--- config.mk ---
export PLATFORM = asap7
export DESIGN_NAME = coin_change_dispenser
export DESIGN_NICKNAME = d
export VERILOG_FILES = /design/src/rtl/vend_pkg.sv /design/src/rtl/coin_picker.sv /design/src/rtl/coin_change_dispenser.sv
export SDC_FILE = /design/constraint.sdc
export NUM_CORES = 1
export LEC_CHECK = 0
export BUFFER_PORTS_ARGS = -buffer_cell BUFx4_ASAP7_75t_R
export CORE_ASPECT_RATIO = 0.6
export CORE_MARGIN = 2
export CORE_UTILIZATION = 50
export CORNER = TC
export CTS_BUF_LIST = BUFx8_ASAP7_75t_R
export DETAILED_ROUTE_END_ITERATION = 6
export PLACE_DENSITY = 0.84
export SYNTH_ARGS = -nofsm -noshare
export SYNTH_HDL_FRONTEND = slang
export SYNTH_SLANG_ARGS = --single-unit
--- constraint.sdc ---
# times in ps, capacitances in fF
create_clock -name CLOCK_50 -period 419 [get_ports CLOCK_50]
set_input_delay 20.95 -clock CLOCK_50 [delete_from_list [all_inputs] [get_ports CLOCK_50]]
set_output_delay 20.95 -clock CLOCK_50 [all_outputs]
set_load 0.5 [all_outputs]
--- src/rtl/vend_pkg.sv ---
// Shared definitions for the vending-machine refund path: credit width,
// coin values and one-hot encodings, and the dispenser state type.
package vend_pkg;

    localparam int CREDIT_W   = 5;
    localparam int MAX_CREDIT = 20;

    localparam int COIN4_VAL  = 4;
    localparam int COIN8_VAL  = 8;
    localparam int COIN12_VAL = 12;

    localparam logic [2:0] COIN_NONE = 3'b000;
    localparam logic [2:0] COIN4     = 3'b001;
    localparam logic [2:0] COIN8     = 3'b010;
    localparam logic [2:0] COIN12    = 3'b100;

    typedef enum logic [1:0] {
        ST_IDLE   = 2'd0,
        ST_SELECT = 2'd1,
        ST_OFFER  = 2'd2,
        ST_FAULT  = 2'd3
    } state_t;

endpackage

--- src/rtl/coin_picker.sv ---
// Greedy coin selector: largest coin (12, 8, then 4) not exceeding the
// credit still owed.
module coin_picker
    import vend_pkg::*;
#(
    parameter int CREDIT_W = vend_pkg::CREDIT_W
) (
    input  logic [CREDIT_W-1:0] i_remaining,
    output logic [2:0]          o_coin_sel,
    output logic [CREDIT_W-1:0] o_coin_value
);

    // Pick the largest coin that fits into the remaining credit
    always_comb begin
        o_coin_sel   = COIN4;
        o_coin_value = CREDIT_W'(COIN4_VAL);
        if (i_remaining >= CREDIT_W'(COIN12_VAL)) begin
            o_coin_sel   = COIN12;
            o_coin_value = CREDIT_W'(COIN12_VAL);
        end else if (i_remaining >= CREDIT_W'(COIN8_VAL)) begin
            o_coin_sel   = COIN8;
            o_coin_value = CREDIT_W'(COIN8_VAL);
        end else begin
            o_coin_sel   = COIN4;
            o_coin_value = CREDIT_W'(COIN4_VAL);
        end
    end

endmodule

--- src/rtl/coin_change_dispenser.sv ---
// Refund dispenser: breaks a credit into 12/8/4 coins and offers them one at
// a time to the ejector over valid/ack, with an ack timeout into FAULT.
module coin_change_dispenser
    import vend_pkg::*;
#(
    parameter int MAX_CREDIT  = vend_pkg::MAX_CREDIT,
    parameter int CREDIT_W    = vend_pkg::CREDIT_W,
    parameter int ACK_TIMEOUT = 16
) (
    input  logic                CLOCK_50,
    input  logic                rst_n,
    input  logic                start,
    input  logic [CREDIT_W-1:0] credit,
    input  logic                clear,
    input  logic                coin_ack,
    output logic                coin_valid,
    output logic [2:0]          coin_sel,
    output logic [CREDIT_W-1:0] remaining,
    output logic                busy,
    output logic                done,
    output logic                err,
    output logic                fault
);

    localparam int TMR_W = $clog2(ACK_TIMEOUT);

    state_t              r_state, w_state;
    logic [CREDIT_W-1:0] r_remaining, w_remaining;
    logic [TMR_W-1:0]    r_timer, w_timer;
    logic                r_coin_valid, w_coin_valid;
    logic [2:0]          r_coin_sel, w_coin_sel;
    logic                r_busy, w_busy;
    logic                r_done, w_done;
    logic                r_err, w_err;
    logic                r_fault, w_fault;

    logic [2:0]          w_pick_sel;
    logic [CREDIT_W-1:0] w_pick_value;
    logic [CREDIT_W-1:0] w_after_ack;
    logic                w_illegal;

    coin_picker #(.CREDIT_W(CREDIT_W)) u_picker (
        .i_remaining  (r_remaining),
        .o_coin_sel   (w_pick_sel),
        .o_coin_value (w_pick_value)
    );

    assign w_illegal   = (credit > CREDIT_W'(MAX_CREDIT)) || (credit[1:0] != 2'b00);
    // remaining is unchanged while a coin is offered, so the picker still
    // describes the coin on offer and the subtraction cannot underflow
    assign w_after_ack = r_remaining - w_pick_value;

    // State and registered-output update
    always_ff @(posedge CLOCK_50 or negedge rst_n) begin
        if (!rst_n) begin
            r_state      <= ST_IDLE;
            r_remaining  <= '0;
            r_timer      <= '0;
            r_coin_valid <= 1'b0;
            r_coin_sel   <= COIN_NONE;
            r_busy       <= 1'b0;
            r_done       <= 1'b0;
            r_err        <= 1'b0;
            r_fault      <= 1'b0;
        end else begin
            r_state      <= w_state;
            r_remaining  <= w_remaining;
            r_timer      <= w_timer;
            r_coin_valid <= w_coin_valid;
            r_coin_sel   <= w_coin_sel;
            r_busy       <= w_busy;
            r_done       <= w_done;
            r_err        <= w_err;
            r_fault      <= w_fault;
        end
    end

    // Next-state and next-output logic
    always_comb begin
        w_state      = r_state;
        w_remaining  = r_remaining;
        w_timer      = r_timer;
        w_coin_valid = r_coin_valid;
        w_coin_sel   = r_coin_sel;
        w_done       = 1'b0;
        w_err        = 1'b0;
        case (r_state)
            ST_IDLE: begin
                w_coin_valid = 1'b0;
                w_coin_sel   = COIN_NONE;
                if (start) begin
                    if (w_illegal) begin
                        w_err = 1'b1;
                    end else if (credit == '0) begin
                        w_done = 1'b1;
                    end else begin
                        w_remaining = credit;
                        w_state     = ST_SELECT;
                    end
                end else begin
                    w_state = ST_IDLE;
                end
            end
            ST_SELECT: begin
                w_coin_sel   = w_pick_sel;
                w_coin_valid = 1'b1;
                w_timer      = '0;
                w_state      = ST_OFFER;
            end
            ST_OFFER: begin
                // an ack on the timeout edge still counts as accepted
                if (coin_ack && r_coin_valid) begin
                    w_remaining  = w_after_ack;
                    w_coin_valid = 1'b0;
                    w_coin_sel   = COIN_NONE;
                    if (w_after_ack == '0) begin
                        w_done  = 1'b1;
                        w_state = ST_IDLE;
                    end else begin
                        w_state = ST_SELECT;
                    end
                end else if (r_timer == TMR_W'(ACK_TIMEOUT - 1)) begin
                    w_coin_valid = 1'b0;
                    w_coin_sel   = COIN_NONE;
                    w_state      = ST_FAULT;
                end else begin
                    w_timer = r_timer + TMR_W'(1);
                end
            end
            ST_FAULT: begin
                w_coin_valid = 1'b0;
                w_coin_sel   = COIN_NONE;
                if (clear) begin
                    w_state = ST_SELECT;
                end else begin
                    w_state = ST_FAULT;
                end
            end
            default: begin
                w_state      = ST_IDLE;
                w_remaining  = '0;
                w_timer      = '0;
                w_coin_valid = 1'b0;
                w_coin_sel   = COIN_NONE;
            end
        endcase
        w_busy  = (w_state != ST_IDLE);
        w_fault = (w_state == ST_FAULT);
    end

    assign coin_valid = r_coin_valid;
    assign coin_sel   = r_coin_sel;
    assign remaining  = r_remaining;
    assign busy       = r_busy;
    assign done       = r_done;
    assign err        = r_err;
    assign fault      = r_fault;

endmodule
--- asap7_excerpts/config.mk ---
# From asap7/config.mk (excerpt)
# The design's config.mk overrides what is set with ?=.
export DONT_USE_CELLS          = *x1p*_ASAP7* *xp*_ASAP7*
export DONT_USE_CELLS          += SDF* ICG*
export MIN_ROUTING_LAYER       ?= M2
export MIN_CLK_ROUTING_LAYER   ?= M4
export MAX_ROUTING_LAYER       ?= M7
--- asap7_excerpts/tech.lef ---
# From asap7/lef/asap7_tech_1x_201209.lef (excerpt)
LAYER M2
  TYPE ROUTING ;
  DIRECTION HORIZONTAL ;
  WIDTH 0.018 ;
  PITCH 0.045 0.036 ;
END M2
LAYER M3
  TYPE ROUTING ;
  DIRECTION VERTICAL ;
  PITCH 0.036 ;
  WIDTH 0.018 ;
END M3
LAYER M4
  TYPE ROUTING ;
  DIRECTION HORIZONTAL ;
  PITCH 0.048 ;
  WIDTH 0.024 ;
END M4
LAYER M5
  TYPE ROUTING ;
  DIRECTION VERTICAL ;
  PITCH 0.048 ;
  WIDTH 0.024 ;
END M5
LAYER M6
  TYPE ROUTING ;
  DIRECTION HORIZONTAL ;
  PITCH 0.064 ;
  WIDTH 0.032 ;
END M6
LAYER M7
  TYPE ROUTING ;
  DIRECTION VERTICAL ;
  PITCH 0.064 ;
  WIDTH 0.032 ;
  TYPE ROUTING ;
  DIRECTION VERTICAL ;
END M7
# From asap7/lef/asap7sc7p5t_28_R_1x_220121a.lef (excerpt)
SITE asap7sc7p5t
  CLASS CORE ;
  SIZE 0.054 BY 0.270 ;
END asap7sc7p5t
--- asap7_excerpts/setRC.tcl ---
# From asap7/setRC.tcl (excerpt)
# Resistance in kohm and capacitance in fF, per um of wire. Final timing uses extracted values instead.
set_layer_rc -layer M2 -resistance 4.62311E-02 -capacitance 1.84542E-01
set_layer_rc -layer M3 -resistance 3.63251E-02 -capacitance 1.53955E-01
set_layer_rc -layer M4 -resistance 2.03083E-02 -capacitance 1.89434E-01
set_layer_rc -layer M5 -resistance 1.93005E-02 -capacitance 1.71593E-01
set_layer_rc -layer M6 -resistance 1.18619E-02 -capacitance 1.76146E-01
set_layer_rc -layer M7 -resistance 1.25311E-02 -capacitance 1.47030E-01
set_wire_rc -signal -resistance 3.23151E-02 -capacitance 1.73323E-01
set_wire_rc -clock -resistance 5.13971E-02 -capacitance 1.44549E-01
--- asap7_excerpts/cells.lib ---
/* Excerpt of the cell library that the flow read, with its values unchanged. Cells: for some kinds
   of gate, the type with the most total area after synthesis of run 1. It also covers part of the
   worst setup path after layout of run 1. Some of that path's arcs have their delay table, with
   only the index points near the path's slews and loads. Of an arc's conditions, only those that
   set its delay on the path are kept. All files have the units and conditions of the first. Other
   cells, attributes and tables are omitted. */
/* asap7/lib/NLDM/asap7sc7p5t_AO_RVT_TT_nldm_211120.lib.gz */
library (asap7sc7p5t_AO_RVT_TT_nldm_211120) {
  delay_model : table_lookup;
  capacitive_load_unit (1,ff);
  leakage_power_unit : "1pW";
  time_unit : "1ps";
  voltage_unit : "1V";
  input_threshold_pct_fall : 50;
  input_threshold_pct_rise : 50;
  nom_temperature : 25;
  nom_voltage : 0.7;
  output_threshold_pct_fall : 50;
  output_threshold_pct_rise : 50;
  slew_lower_threshold_pct_fall : 10;
  slew_lower_threshold_pct_rise : 10;
  slew_upper_threshold_pct_fall : 90;
  slew_upper_threshold_pct_rise : 90;
  operating_conditions (PVT_0P7V_25C) {
    process : 1;
    temperature : 25;
    voltage : 0.7;
  }
  lu_table_template (delay_template_7x7_x1) {
    variable_1 : input_net_transition;
    variable_2 : total_output_net_capacitance;
  }
  cell (AO21x2_ASAP7_75t_R) {
    area : 0.10206;
    pin (Y) {
      direction : output;
      function : "(A1 * A2) + (B)";
      timing () {
        related_pin : "A2";
        timing_sense : positive_unate;
        timing_type : combinational;
        cell_fall (delay_template_7x7_x1) {
          index_1 ("20, 40");
          index_2 ("1.44, 2.88, 5.76, 11.52");
          values ( \
            "28.0026, 31.4617, 37.1796, 47.2686", \
            "33.9511, 37.398, 43.0959, 53.2107" \
          );
        }
      }
    }
    pin (A1) {
      direction : input;
      capacitance : 0.556339;
      rise_capacitance : 0.556339;
      fall_capacitance : 0.548766;
    }
    pin (A2) {
      direction : input;
      capacitance : 0.5718;
      rise_capacitance : 0.5718;
      fall_capacitance : 0.571398;
    }
    pin (B) {
      direction : input;
      capacitance : 0.572446;
      rise_capacitance : 0.565206;
      fall_capacitance : 0.572446;
    }
  }
  cell (AO32x1_ASAP7_75t_R) {
    area : 0.11664;
    leakage_power () {
      value : 118.948;
    }
    pin (Y) {
      direction : output;
      function : "(A1 * A2 * A3) + (B1 * B2)";
      timing () {
        related_pin : "A3";
        timing_sense : positive_unate;
        timing_type : combinational;
        when : "(A1 * A2 * B1 * !B2)";
        cell_fall (delay_template_7x7_x1) {
          index_1 ("5, 10, 20");
          index_2 ("0.72, 1.44, 2.88");
          values ( \
            "29.8476, 33.2984, 38.9763", \
            "31.2542, 34.6926, 40.4249", \
            "33.9202, 37.3671, 43.119" \
          );
        }
      }
    }
    pin (A1) {
      direction : input;
      capacitance : 0.502399;
      rise_capacitance : 0.498511;
      fall_capacitance : 0.502399;
    }
    pin (A2) {
      direction : input;
      capacitance : 0.416872;
      rise_capacitance : 0.416872;
      fall_capacitance : 0.413182;
    }
    pin (A3) {
      direction : input;
      capacitance : 0.465327;
      rise_capacitance : 0.465327;
      fall_capacitance : 0.461051;
    }
    pin (B1) {
      direction : input;
      capacitance : 0.443051;
      rise_capacitance : 0.443051;
      fall_capacitance : 0.443037;
    }
    pin (B2) {
      direction : input;
      capacitance : 0.401133;
      rise_capacitance : 0.401133;
      fall_capacitance : 0.395474;
    }
  }
}
/* asap7/lib/NLDM/asap7sc7p5t_INVBUF_RVT_TT_nldm_220122.lib.gz */
library (asap7sc7p5t_INVBUF_RVT_TT_nldm_211120) {
  lu_table_template (delay_template_7x7_x1) {
    variable_1 : input_net_transition;
    variable_2 : total_output_net_capacitance;
  }
  cell (INVx1_ASAP7_75t_R) {
    area : 0.04374;
    leakage_power () {
      value : 51.1588;
    }
    pin (Y) {
      direction : output;
      function : "!A";
      timing () {
        related_pin : "A";
        timing_sense : negative_unate;
        timing_type : combinational;
        cell_fall (delay_template_7x7_x1) {
          index_1 ("40, 80");
          index_2 ("2.88, 5.76, 11.52");
          values ( \
            "24.5832, 35.049, 53.655", \
            "33.1966, 47.1425, 68.0362" \
          );
        }
      }
    }
    pin (A) {
      direction : input;
      capacitance : 0.619928;
      rise_capacitance : 0.619928;
      fall_capacitance : 0.619647;
    }
  }
}
/* asap7/lib/NLDM/asap7sc7p5t_OA_RVT_TT_nldm_211120.lib.gz */
library (asap7sc7p5t_OA_RVT_TT_nldm_211120) {
  cell (OA21x2_ASAP7_75t_R) {
    area : 0.10206;
    leakage_power () {
      value : 177.822;
    }
    pin (Y) {
      direction : output;
      function : "(A1 * B) + (A2 * B)";
    }
    pin (A1) {
      direction : input;
      capacitance : 0.554684;
      rise_capacitance : 0.547145;
      fall_capacitance : 0.554684;
    }
    pin (A2) {
      direction : input;
      capacitance : 0.584891;
      rise_capacitance : 0.583924;
      fall_capacitance : 0.584891;
    }
    pin (B) {
      direction : input;
      capacitance : 0.572654;
      rise_capacitance : 0.572654;
      fall_capacitance : 0.565111;
    }
  }
}
/* asap7/lib/NLDM/asap7sc7p5t_SEQ_RVT_TT_nldm_220123.lib */
library (asap7sc7p5t_SEQ_RVT_TT_nldm_220123) {
  lu_table_template (delay_template_7x7) {
    variable_1 : input_net_transition;
    variable_2 : total_output_net_capacitance;
  }
  cell (DFFASRHQNx1_ASAP7_75t_R) {
    area : 0.37908;
    leakage_power () {
      value : 288.555;
    }
    pin (QN) {
      direction : output;
      function : "IQN";
      timing () {
        related_pin : "CLK";
        timing_sense : non_unate;
        timing_type : rising_edge;
        cell_rise (delay_template_7x7) {
          index_1 ("10, 20, 40");
          index_2 ("2.88, 5.76");
          values ( \
            "66.7304, 80.8384", \
            "70.0939, 84.197", \
            "75.668, 89.7751" \
          );
        }
      }
    }
    pin (CLK) {
      direction : input;
      capacitance : 0.462899;
      rise_capacitance : 0.462899;
      fall_capacitance : 0.461096;
    }
    pin (D) {
      direction : input;
      capacitance : 0.561679;
      rise_capacitance : 0.561679;
      fall_capacitance : 0.558755;
    }
    pin (RESETN) {
      direction : input;
      capacitance : 0.73979;
      rise_capacitance : 0.73979;
      fall_capacitance : 0.737324;
    }
    pin (SETN) {
      direction : input;
      capacitance : 1.07945;
      rise_capacitance : 1.07724;
      fall_capacitance : 1.07945;
    }
    ff (IQN,IQNN) {
      clear : "!SETN";
      clocked_on : "CLK";
      next_state : "!D";
      preset : "!RESETN";
    }
  }
}
/* asap7/lib/NLDM/asap7sc7p5t_SIMPLE_RVT_TT_nldm_211120.lib.gz */
library (asap7sc7p5t_SIMPLE_RVT_TT_nldm_211120) {
  lu_table_template (delay_template_7x7_x1) {
    variable_1 : input_net_transition;
    variable_2 : total_output_net_capacitance;
  }
  cell (AND2x2_ASAP7_75t_R) {
    area : 0.08748;
    pin (Y) {
      direction : output;
      function : "(A * B)";
      timing () {
        related_pin : "A";
        timing_sense : positive_unate;
        timing_type : combinational;
        cell_fall (delay_template_7x7_x1) {
          index_1 ("20, 40, 80");
          index_2 ("2.88, 5.76");
          values ( \
            "28.5315, 33.8085", \
            "35.2617, 40.5906", \
            "45.4473, 51.0381" \
          );
        }
      }
    }
    pin (A) {
      direction : input;
      capacitance : 0.483326;
      rise_capacitance : 0.483326;
      fall_capacitance : 0.470103;
    }
    pin (B) {
      direction : input;
      capacitance : 0.526322;
      rise_capacitance : 0.526025;
      fall_capacitance : 0.526322;
    }
  }
  cell (OR3x1_ASAP7_75t_R) {
    area : 0.08748;
    pin (Y) {
      direction : output;
      function : "(A) + (B) + (C)";
      timing () {
        related_pin : "C";
        timing_sense : positive_unate;
        timing_type : combinational;
        cell_fall (delay_template_7x7_x1) {
          index_1 ("10, 20");
          index_2 ("0.72, 1.44");
          values ( \
            "29.074, 32.6708", \
            "31.1625, 34.7543" \
          );
        }
      }
    }
    pin (A) {
      direction : input;
      capacitance : 0.591509;
      rise_capacitance : 0.591509;
      fall_capacitance : 0.589412;
    }
    pin (B) {
      direction : input;
      capacitance : 0.553062;
      rise_capacitance : 0.541743;
      fall_capacitance : 0.553062;
    }
    pin (C) {
      direction : input;
      capacitance : 0.553348;
      rise_capacitance : 0.540973;
      fall_capacitance : 0.553348;
    }
  }
}
The excerpt's cells in the synthesized netlist of run 1
{"lib_cell": "DFFASRHQNx1", "n": 19, "total_area_um2": 7.203}
{"lib_cell": "INVx1", "n": 26, "total_area_um2": 1.137}
{"lib_cell": "OA21x2", "n": 7, "total_area_um2": 0.714}
{"lib_cell": "AO32x1", "n": 6, "total_area_um2": 0.700}
{"lib_cell": "OR3x1", "n": 6, "total_area_um2": 0.525}
{"lib_cell": "AND2x2", "n": 5, "total_area_um2": 0.437}
{"lib_cell": "AO21x2", "n": 1, "total_area_um2": 0.102}
{"lib_cell": "other types (15)", "n": 41, "total_area_um2": 4.039}
{"lib_cell": "total", "n": 111, "total_area_um2": 14.857}

Slew, load and delay along the final worst setup path of run 1
With extracted wires. A load is pins plus wire; the timer also models wire resistance, so a delay can differ from the table's value at that load.
{"block": "layout_path_start", "path_type": "register to register", "launch_clock_arrival_ps": 44.0}
{"lib_cell": "DFFASRHQNx1", "arc": "CLK to QN", "edge_in_out": "rise to rise", "input_wire_delay_ps": 0.0, "input_transition_ps": 14.7, "fanout": 7, "load_fF": 5.05, "cell_delay_ps": 78.9}
{"lib_cell": "INVx1", "arc": "A to Y", "edge_in_out": "rise to fall", "input_wire_delay_ps": 0.3, "input_transition_ps": 59.4, "fanout": 5, "load_fF": 3.43, "cell_delay_ps": 31.0}
{"lib_cell": "AND2x2", "arc": "A to Y", "edge_in_out": "fall to fall", "input_wire_delay_ps": 0.1, "input_transition_ps": 36.9, "fanout": 8, "load_fF": 5.71, "cell_delay_ps": 39.1}
{"lib_cell": "AO21x2", "arc": "A2 to Y", "edge_in_out": "fall to fall", "input_wire_delay_ps": 0.6, "input_transition_ps": 26.0, "fanout": 5, "load_fF": 3.78, "cell_delay_ps": 34.8}
{"lib_cell": "AO32x1", "arc": "A3 to Y", "edge_in_out": "fall to fall", "input_wire_delay_ps": 0.2, "input_transition_ps": 19.7, "fanout": 1, "load_fF": 0.70, "cell_delay_ps": 33.7}
{"lib_cell": "OR3x1", "arc": "C to Y", "edge_in_out": "fall to fall", "input_wire_delay_ps": 0.1, "input_transition_ps": 11.7, "fanout": 1, "load_fF": 0.63, "cell_delay_ps": 29.0}
{"block": "layout_capture", "t_arrival_ps": 291.8, "required_ps": 459.0, "path_slack_ps": 167.2}

==> results of run 1 <==
-- path summary, 6_finish.rpt --
check	end	slack (ps)	start	depth (start not counted)
setup / recovery	remaining[3]	167	r_state[1]	5
hold reg to reg	remaining[1]	64	remaining[1]	1
min in group asynchronous	err	23	rst_n	3
hold / removal	err	12	credit[1]	3
max in group asynchronous	coin_valid	376	rst_n	3
setup reg to reg	remaining[3]	167	r_state[1]	5
-- state kept, by name, indices dropped and copies added (netlist names) --
register and flops:
r_timer 4, done 1, fault 1, coin_sel 3
r_state 2, coin_valid 1, busy 1, err 1
remaining 5
-- cells in the final DEF, fill, tap and decap left out --
| cell | n |
|---|---|
| OAI21x1 | 2 |
| OA21x2 | 7 |
| BUFx4 | 22 |
| OA211x2 | 1 |
| AOI21x1 | 2 |
| AO21x1 | 7 |
| BUFx8 | 3 |
| AOI211x1 | 1 |
| AND3x4 | 1 |
| AND2x2 | 5 |
| DFFASRHQNx1 | 19 |
| BUFx2 | 2 |
| OR3x1 | 6 |
| TIEHIx1 | 19 |
| AO32x1 | 6 |
| AO21x2 | 1 |
| INVx1 | 27 |
| AND3x2 | 1 |
| AND3x1 | 3 |
| NAND2x1 | 6 |
| OR4x1 | 3 |
| NOR2x1 | 6 |
| AND4x1 | 4 |
-- synthesized netlist by cell type --
| library cell | count | area [um2] |
|---|---|---|
| INVx1 | 26 | 1.14 |
| DFFASRHQNx1 | 19 | 7.20 |
| AO21x1 | 7 | 0.612 |
| OA21x2 | 7 | 0.714 |
| AO32x1 | 6 | 0.700 |
| NAND2x1 | 6 | 0.525 |
| NOR2x1 | 6 | 0.525 |
| OR3x1 | 6 | 0.525 |
| AND2x2 | 5 | 0.437 |
| AND4x1 | 4 | 0.408 |
| AND3x1 | 3 | 0.262 |
| OR4x1 | 3 | 0.306 |
| AOI21x1 | 2 | 0.233 |
| BUFx2 | 2 | 0.146 |
| OAI21x1 | 2 | 0.233 |
| AND3x2 | 1 | 0.102 |
| AND3x4 | 1 | 0.204 |
| AO21x2 | 1 | 0.102 |
| AOI211x1 | 1 | 0.175 |
| BUFx6f | 1 | 0.146 |
| OA211x2 | 1 | 0.117 |
| TIEHIx1 | 1 | 0.0437 |
-- per-layer routing --
layer / routed length, um / vias to the layer above / global-route usage
M5: 14 / 0 / 0.0166
M6: 0 / 0 / 0
M7: 0 / - / 0
M1: - / 435 / -
M2: 131 / 630 / 0.101
M4: 36 / 10 / 0.0245
M3: 129 / 72 / 0.0708
-- critical path, stage by stage (launching register included) --
cell	delay (ps)
DFFASRHQNx1	79
INVx1	31
AND2x2	39
AO21x2	35
AO32x1	34
OR3x1	29
-- logic make-up (layout without fill, tap and decap cells) --
family                 Yosys count  in the layout  share of synthesized area
AND/OR/NAND/NOR                 35             35                      0.222
buffers and inverters           29             54                     0.0962
AO/OA/AOI/OAI                   27             27                      0.194
flip-flops                      19             19                      0.485
other                            1             19                    0.00294
-- stage by stage --
step | power (W) | instance area, um2 | hold WS (ps) | cells | util
2_1_floorplan | 0.000193 | 15.6 | -0.213 | 129 | -
5_1_grt | 0.000278 | 19.2 | 13.9 | 184 | 0.680
4_1_cts | 0.000269 | 19.2 | 12.5 | 184 | 0.680
3_3_place_gp | 0.000225 | 18.5 | 30.6 | 178 | 0.655
3_5_place_dp | 0.000227 | 18.5 | 31.0 | 178 | 0.655
6_report | 0.000268 | 19.2 | 12.5 | 184 | 0.680
-- where the power goes --
group | total (W) | internal, W | leakage [nW] | switching, W
logic | 0.000125 | 0.0000665 | 10.0 | 0.0000588
clock network | 0.0000422 | 0.0000248 | 0.742 | 0.0000174
registers | 0.000100 | 0.0000752 | 3.00 | 0.0000251
-- area by class of cell --
class | count | area [um2]
clock buffer | 3 | 0.525
clock inverter | 1 | 0.0437
fill | 146 | 9.03
inverter | 26 | 1.14
multi-input combinational | 62 | 6.18
sequential | 19 | 7.20
tap | 30 | 0.875
tie | 19 | 0.831
timing repair buffer | 24 | 2.39
==> reports/results.tsv, run 1 <==
metric	value	unit
max-vdd-ir-drop	2.83	mV
status	finished, final reports clean	
io_buffers	22	
clk_pin_slew	15	ps
ios	23	
hp-class	input pin to flop	
drv_slew	0	
finalNetCount	165	
insertion_delay	45	ps
min_period	252	ps
n_antenna_cell	0	
cts.sinks	19	
core_area	28.2	um2
yosys_warnings	1	
layout-drive-gt1-share	0.279	
start_util	0.527	
grt_pass1_vias	1048	
dieArea	90.7	um2
critPathArrivalTime	292	ps
grt_usage	0.0431	
cts_resized	0	
finClkSkew	1.55	ps
rows	15	
grt-ovfl-total	0	
wl	313	um
final-setup-viol-count	0	
ctsHoldBuffers	2	
netlist_area	14.9	um2
drt_pass1_iterations	3	
dp_slack	169	ps
period_share	0.601	
finalWorstSetupSlack	167	ps
vias	1147	
end_kind	flop	
place.detailed.hpwl	251	um
synthDistinctLibCells	22	
die_x	11.0	um
tns	0	ps
fmax	3970	MHz
powerDensity	14000	mW/mm2
die_y	8.22	um
avgRoutedWirePerCell	1.70	um
critical_path_class	flop to flop	
synth.avg_cell_area	0.134	um2
cts_inserted_buffers	3	
cts_setup_buffers	0	
start_kind	flop	
crit_fanout	8	
worstPathRequired	459	ps
synthCells	111	
place_congestion	0.528	
drc	0	
cts_buffer_depth	2	
finalHoldViolCount	0	
drtAntennaViolNets	0	
cts-htree-levels	1	
grt_pass1_wl	502	um
drv_cap	0	
cts_tree	done	
seq_area_frac_synth	0.485	
grt_max_degree	20	
relSlewSlack	0.742	
worstMarginPinSlew	82.6	ps
grt_setup_unrepaired	false	
via_per_inst	6.23	
p_leak	13.8	nW
area_growth	29.1	%
root_buffer	BUFx8	
synth_seq_cells	19	
first_iter_violations	18	
Note: power is estimated with default switching activity, not from simulation.
==> run 2, diff against run 1 <==
--- a/config.mk
+++ b/config.mk
@@ -5,6 +5,7 @@
 export SDC_FILE = /design/constraint.sdc
 export NUM_CORES = 1
 export LEC_CHECK = 0
+export ABC_AREA = 1
 export BUFFER_PORTS_ARGS = -buffer_cell BUFx4_ASAP7_75t_R
 export CORE_ASPECT_RATIO = 0.6
 export CORE_MARGIN = 2
@@ -12,7 +13,7 @@
 export CORNER = TC
 export CTS_BUF_LIST = BUFx8_ASAP7_75t_R
 export DETAILED_ROUTE_END_ITERATION = 6
-export PLACE_DENSITY = 0.84
+export PLACE_DENSITY = 0.85
 export SYNTH_ARGS = -nofsm -noshare
 export SYNTH_HDL_FRONTEND = slang
 export SYNTH_SLANG_ARGS = --single-unit
==> constraint.sdc (replaced) <==
# times in ps, capacitances in fF
create_clock -name CLOCK_50 -period 230 [get_ports CLOCK_50]
set_input_delay 11.5 -clock CLOCK_50 [delete_from_list [all_inputs] [get_ports CLOCK_50]]
set_output_delay 11.5 -clock CLOCK_50 [all_outputs]
set_load 0.5 [all_outputs]
==> reports/results.tsv, run 2 <==
metric	value	unit
p_clk_frac	0.129	
area_growth	30.8	%
via_per_inst	5.84	
grt_max_degree	20	
core_area	32.7	um2
r2r_end	remaining[4]	
dieArea	100	um2
drtAntennaViolNets	0	
p_sw_frac	0.437	
ys.flop_type	DFFASRHQNx1	
status	finished, final reports clean	
netlist_area	17.6	um2
critical_path_class	flop to flop	
grt_pass1_wl	571	um
cts-htree-levels	1	
cts.sinks	19	
finClkSkew	1.74	ps
synthDistinctLibCells	23	
combinationalPowerShare	0.603	
clk_pin_slew	15	ps
io_buffers	22	
netlist_top_cells_area	DFFASRHQNx1 (41%), OAI21x1 (9.3%), NAND2x1 (7.0%)	
grt_setup_unrepaired	false	
m4WireLength	44	um
synthCells	128	
synth_seq_cells	19	
start_util	0.538	
insertion_delay	45	ps
place_congestion	0.544	
reg2reg_depth	7	
reg2reg_from	r_state[0]	
n_antenna_cell	0	
drc	0	
placed_cell_area	22.2	um2
layout_common_cells	BUFx4 (22), INVx1 (20), DFFASRHQNx1 (19), TIEHIx1 (19)	
ios	23	
vias	1256	
critPathArrivalTime	249	ps
p_leak	17.0	nW
reg2reg_setup_slack	8	ps
cts_tree	done	
seq_area	7.20	um2
grt_usage	0.0431	
start_kind	flop	
die_x	11.7	um
synth_top_area_share	0.410	
wl	333	um
final-setup-viol-count	0	
tns	0	ps
final_area	23.0	um2
grt_pass1_vias	1199	
drv_slew	0	
pwr-share-seq	0.268	
synthTopCellsByCount	DFFASRHQNx1 (19), INVx1 (19), NAND2x1 (14), OAI21x1 (14)	
root_buffer	BUFx8	
hp-class	input pin to asynchronous set/reset pin	
synth.avg_cell_area	0.137	um2
cts_inserted_buffers	3	
crit_fanout	7	
avgRoutedWirePerCell	1.55	um
worstMarginPinSlew	86.0	ps
max-vdd-ir-drop	7.52	mV
min_period	222	ps
dr_wl_m3	154	um
cts_buffer_depth	2	
die_y	8.59	um
finalHoldViolCount	0	
drt_pass1_iterations	3	
switching_power	0.000260	W
internal_power	0.000335	W
layout_commonest_cell	BUFx4	
first_iter_violations	21	
wl_m2	128	um
fillers	192	
yosys_warnings	1	
fmax	4500	MHz
worstPathRequired	257	ps
finalNetCount	194	
synth_area_leader_cell	DFFASRHQNx1	
powerDensity	25900	mW/mm2
largest_reg_flops	5	
power	0.000596	W
drv_cap	0	
rows	16	
place.detailed.hpwl	279	um
grt-ovfl-total	0	
multi_input_area	8.76	um2
seq_area_frac_synth	0.410	
period_share	0.966	
async_flop_share	1.00	
relSlewSlack	0.731	
layout-drive-gt1-share	0.317	
end_kind	flop	
==> run 2: stage by stage <==
stage	worst slack, ps	std cells	hold WS, ps	utilization
floorplan	7.53	146	-9.66	-
global placement	9.98	209	21.2	0.680
detailed placement	5.11	209	21.4	0.680
CTS	5.50	215	14.2	0.702
global route	0.377	215	15.1	0.704
finish	7.82	215	12.4	0.704
==> run 2: cells by family after synthesis <==
family,share of synthesized area
xor+xnor,0.00912
flops,0.410
simple gates,0.266
fa+ha+maj,0.00746
buf+inv,0.0896
compound gates,0.216
other cells,0.00249
==> run 2: layout make-up <==
type                       count  share of cell area
inverter                      26              0.0558
multi-input combinational     80               0.381
tie                           19              0.0361
tap                           32              0.0406
sequential                    19               0.313
clock buffer                   3              0.0228
clock inverter                 1             0.00190
timing repair buffer          35               0.148
==> run 2: worst max path at each step <==
stage / start / to / cells past startpoint
floorplan: r_timer[1] / r_timer[1] / 6
global placement: r_state[0] / remaining[3] / 7
detailed placement: r_state[0] / remaining[3] / 7
CTS: r_state[0] / remaining[4] / 7
global route: r_state[0] / remaining[4] / 7
finish: r_state[0] / remaining[4] / 7
==> run 2: critical path: stages (launching register included) <==
cell,delay [ps]
DFFASRHQNx1,71
BUFx6f,30
AND2x2,24
INVx1,11
NOR2x1,13
AOI21x1,23
OAI21x1,16
NAND2x1,16
==> run 2: per-layer routing <==
| layer | vias to the layer above | track usage | share of wire |
|---|---|---|---|
| M7 | - | 0 | 0 |
| M6 | 0 | 0 | 0 |
| M5 | 0 | 0.0106 | 0.018 |
| M4 | 10 | 0.0244 | 0.13 |
| M3 | 79 | 0.0793 | 0.46 |
| M2 | 673 | 0.0962 | 0.38 |
| M1 | 494 | - | - |
==> run 2: repair_timing <==
item,CTS,global route
resized for setup,0,1
setup buffers,0,0
hold endpoints to repair,19,0
hold buffers,2,0
endpoints found under the setup margin,0,3
==> run 2: power groups by stage <==
| stage | registers [W] | clock network (W) | logic (W) |
|---|---|---|---|
| 2_1_floorplan | 0.000163 | 0 | 0.000261 |
| 3_3_place_gp | 0.000160 | 0 | 0.000352 |
| 3_5_place_dp | 0.000161 | 0 | 0.000357 |
| 4_1_cts | 0.000159 | 0.0000768 | 0.000359 |
| 5_1_grt | 0.000162 | 0.0000803 | 0.000378 |
| 6_report | 0.000160 | 0.0000768 | 0.000359 |
==> run 3, diff against run 2 <==
--- a/config.mk
+++ b/config.mk
@@ -13,7 +13,7 @@
 export CORNER = TC
 export CTS_BUF_LIST = BUFx8_ASAP7_75t_R
 export DETAILED_ROUTE_END_ITERATION = 6
-export PLACE_DENSITY = 0.85
+export PLACE_DENSITY = 0.82
 export SYNTH_ARGS = -nofsm -noshare
 export SYNTH_HDL_FRONTEND = slang
 export SYNTH_SLANG_ARGS = --single-unit
==> constraint.sdc (replaced) <==
# times in ps, capacitances in fF
create_clock -name CLOCK_50 -period 210 [get_ports CLOCK_50]
set_input_delay 10.5 -clock CLOCK_50 [delete_from_list [all_inputs] [get_ports CLOCK_50]]
set_output_delay 10.5 -clock CLOCK_50 [all_outputs]
set_load 0.5 [all_outputs]
==> reports/results.tsv, run 3 (synthesis results as in run 2) <==
metric	value	unit
relSlewSlack	0.730	
cp_slowest_cell	DFFASRHQNx1	
pwr-share-seq	0.235	
reg2reg_depth	6	
via_per_inst	5.59	
reg2reg_setup_slack	-8	ps
insertion_delay	44	ps
largest_reg_flops	5	
final_area	24.9	um2
cp.buffers_inverters	2	
r2r_end	coin_sel[2]	
grt_setup_unrepaired	true	
grt_pass1_wl	600	um
io_buffers	22	
avgRoutedWirePerCell	1.54	um
vias	1280	
cp_num_cells	6	
fillers	164	
whs	10.5	ps
critPathArrivalTime	246	ps
grt_max_degree	20	
p_clk_frac	0.113	
worstPathRequired	238	ps
fin_util	0.763	
min_period	218	ps
rows	16	
p_leak	20.2	nW
combinationalPowerShare	0.652	
layout_common_cells	BUFx4 (22), DFFASRHQNx1 (19), TIEHIx1 (19), INVx1 (18), BUFx3 (17)	
layout-drive-gt1-share	0.391	
start_kind	flop	
ios	23	
violations	setup timing	
finalWorstSetupSlack	-7.83	ps
drtAntennaViolNets	0	
powerDensity	29400	mW/mm2
cts-htree-levels	1	
p_sw_frac	0.416	
cts_tree	done	
drv_slew	0	
grt_pass1_vias	1245	
drt_pass1_iterations	2	
cpLargestDelayFamily	flip-flops	
worstMarginPinSlew	86.5	ps
cts_buffer_depth	2	
finClkSkew	1.71	ps
cp_slowest_stage_delay	61	ps
fmax	4590	MHz
drv_cap	0	
cts_inserted_buffers	3	
status	finished, violations left	
place.detailed.hpwl	289	um
placed_cell_area	23.4	um2
end_kind	flop	
switching_power	0.000304	W
die_y	8.59	um
dieArea	100	um2
die_x	11.7	um
cts.sinks	19	
clk_pin_slew	15	ps
final-setup-viol-count	8	
worstPathCellList	BUFx6f > NOR2x2 > NAND2x2 > AOI21x1 > BUFx3 > AO22x1	
drc	0	
reg2reg_from	r_state[1]	
internal_power	0.000428	W
core_area	32.7	um2
crit_fanout	7	
place_congestion	0.543	
critical_path_class	flop to flop	
finalNetCount	208	
grt_usage	0.0458	
finalHoldViolCount	0	
period_share	1.04	
n_antenna_cell	0	
first_iter_violations	31	
root_buffer	BUFx8	
grt-ovfl-total	0	
hp-class	input pin to asynchronous set/reset pin	
start_util	0.538	
area_growth	41.8	%
max-vdd-ir-drop	8.42	mV
tns	-46.3	ps
wl	353	um
layout_commonest_cell	BUFx4	
-- run 3: cell types whose count changed in the layout (fill, tap and decap cells not counted), moves of 2 or more --
cell    delta
BUFx3      +7
AND3x1     -2
BUFx6f     +5
BUFx4f     +2
INVx1      -2
AND3x4     +2
-- run 3: power groups by stage --
stage / combinational [W] / sequential [W] / clock (W)
after floorplan: 0.000287 / 0.000178 / 0
after global placement: 0.000433 / 0.000177 / 0
after detailed placement: 0.000441 / 0.000177 / 0
after CTS: 0.000475 / 0.000172 / 0.0000832
after global routing: 0.000501 / 0.000174 / 0.0000863
final: 0.000477 / 0.000172 / 0.0000831
-- run 3: layout make-up --
class,count,area (um2),share of cell area
multi-input cells,80,9.07,0.364
flip-flops and latches,19,7.20,0.289
repair buffers,49,4.99,0.200
inverters,26,1.34,0.0538
well taps,32,0.933,0.0374
tie cells,19,0.831,0.0333
clock buffers,3,0.525,0.0211
clock inverters,1,0.0437,0.00175
-- run 3: repair_timing --
action / in CTS / in global routing
gates resized for setup: 9 / 3
setup buffers: 4 / 0
hold buffers: 2 / 0
hold endpoints to repair: 19 / 0
pin swaps: 10 / 6
setup endpoints to repair: 8 / 14
-- run 3: how the worst max path moves through the flow --
stage,endpoint,startpoint
CTS,remaining[2],r_state[0]
global placement,remaining[3],r_state[0]
finish,coin_sel[2],r_state[1]
global route,remaining[4],r_state[0]
detailed placement,remaining[2],r_state[0]
floorplan,r_timer[2],r_timer[1]
-- run 3: routing by layer --
layer	GRT usage	up-vias	wire [um]
M7	0	-	0
M1	-	522	-
M4	0.0208	8	39
M5	0.00935	0	6
M2	0.104	682	139
M6	0	0	0
M3	0.0878	68	167
-- run 3: tightest hold or removal path, cell delays in order --
cell	delay, ps
BUFx2	13
BUFx4	21
BUFx2	44
-- run 3: stage by stage --
stage	std cells	total power, W	worst slack [ps]
finish	229	0.000733	-7.83
global route	229	0.000762	-14.6
CTS	229	0.000730	-6.98
detailed placement	219	0.000618	-19.7
global placement	219	0.000610	-12.0
floorplan	146	0.000465	-11.4
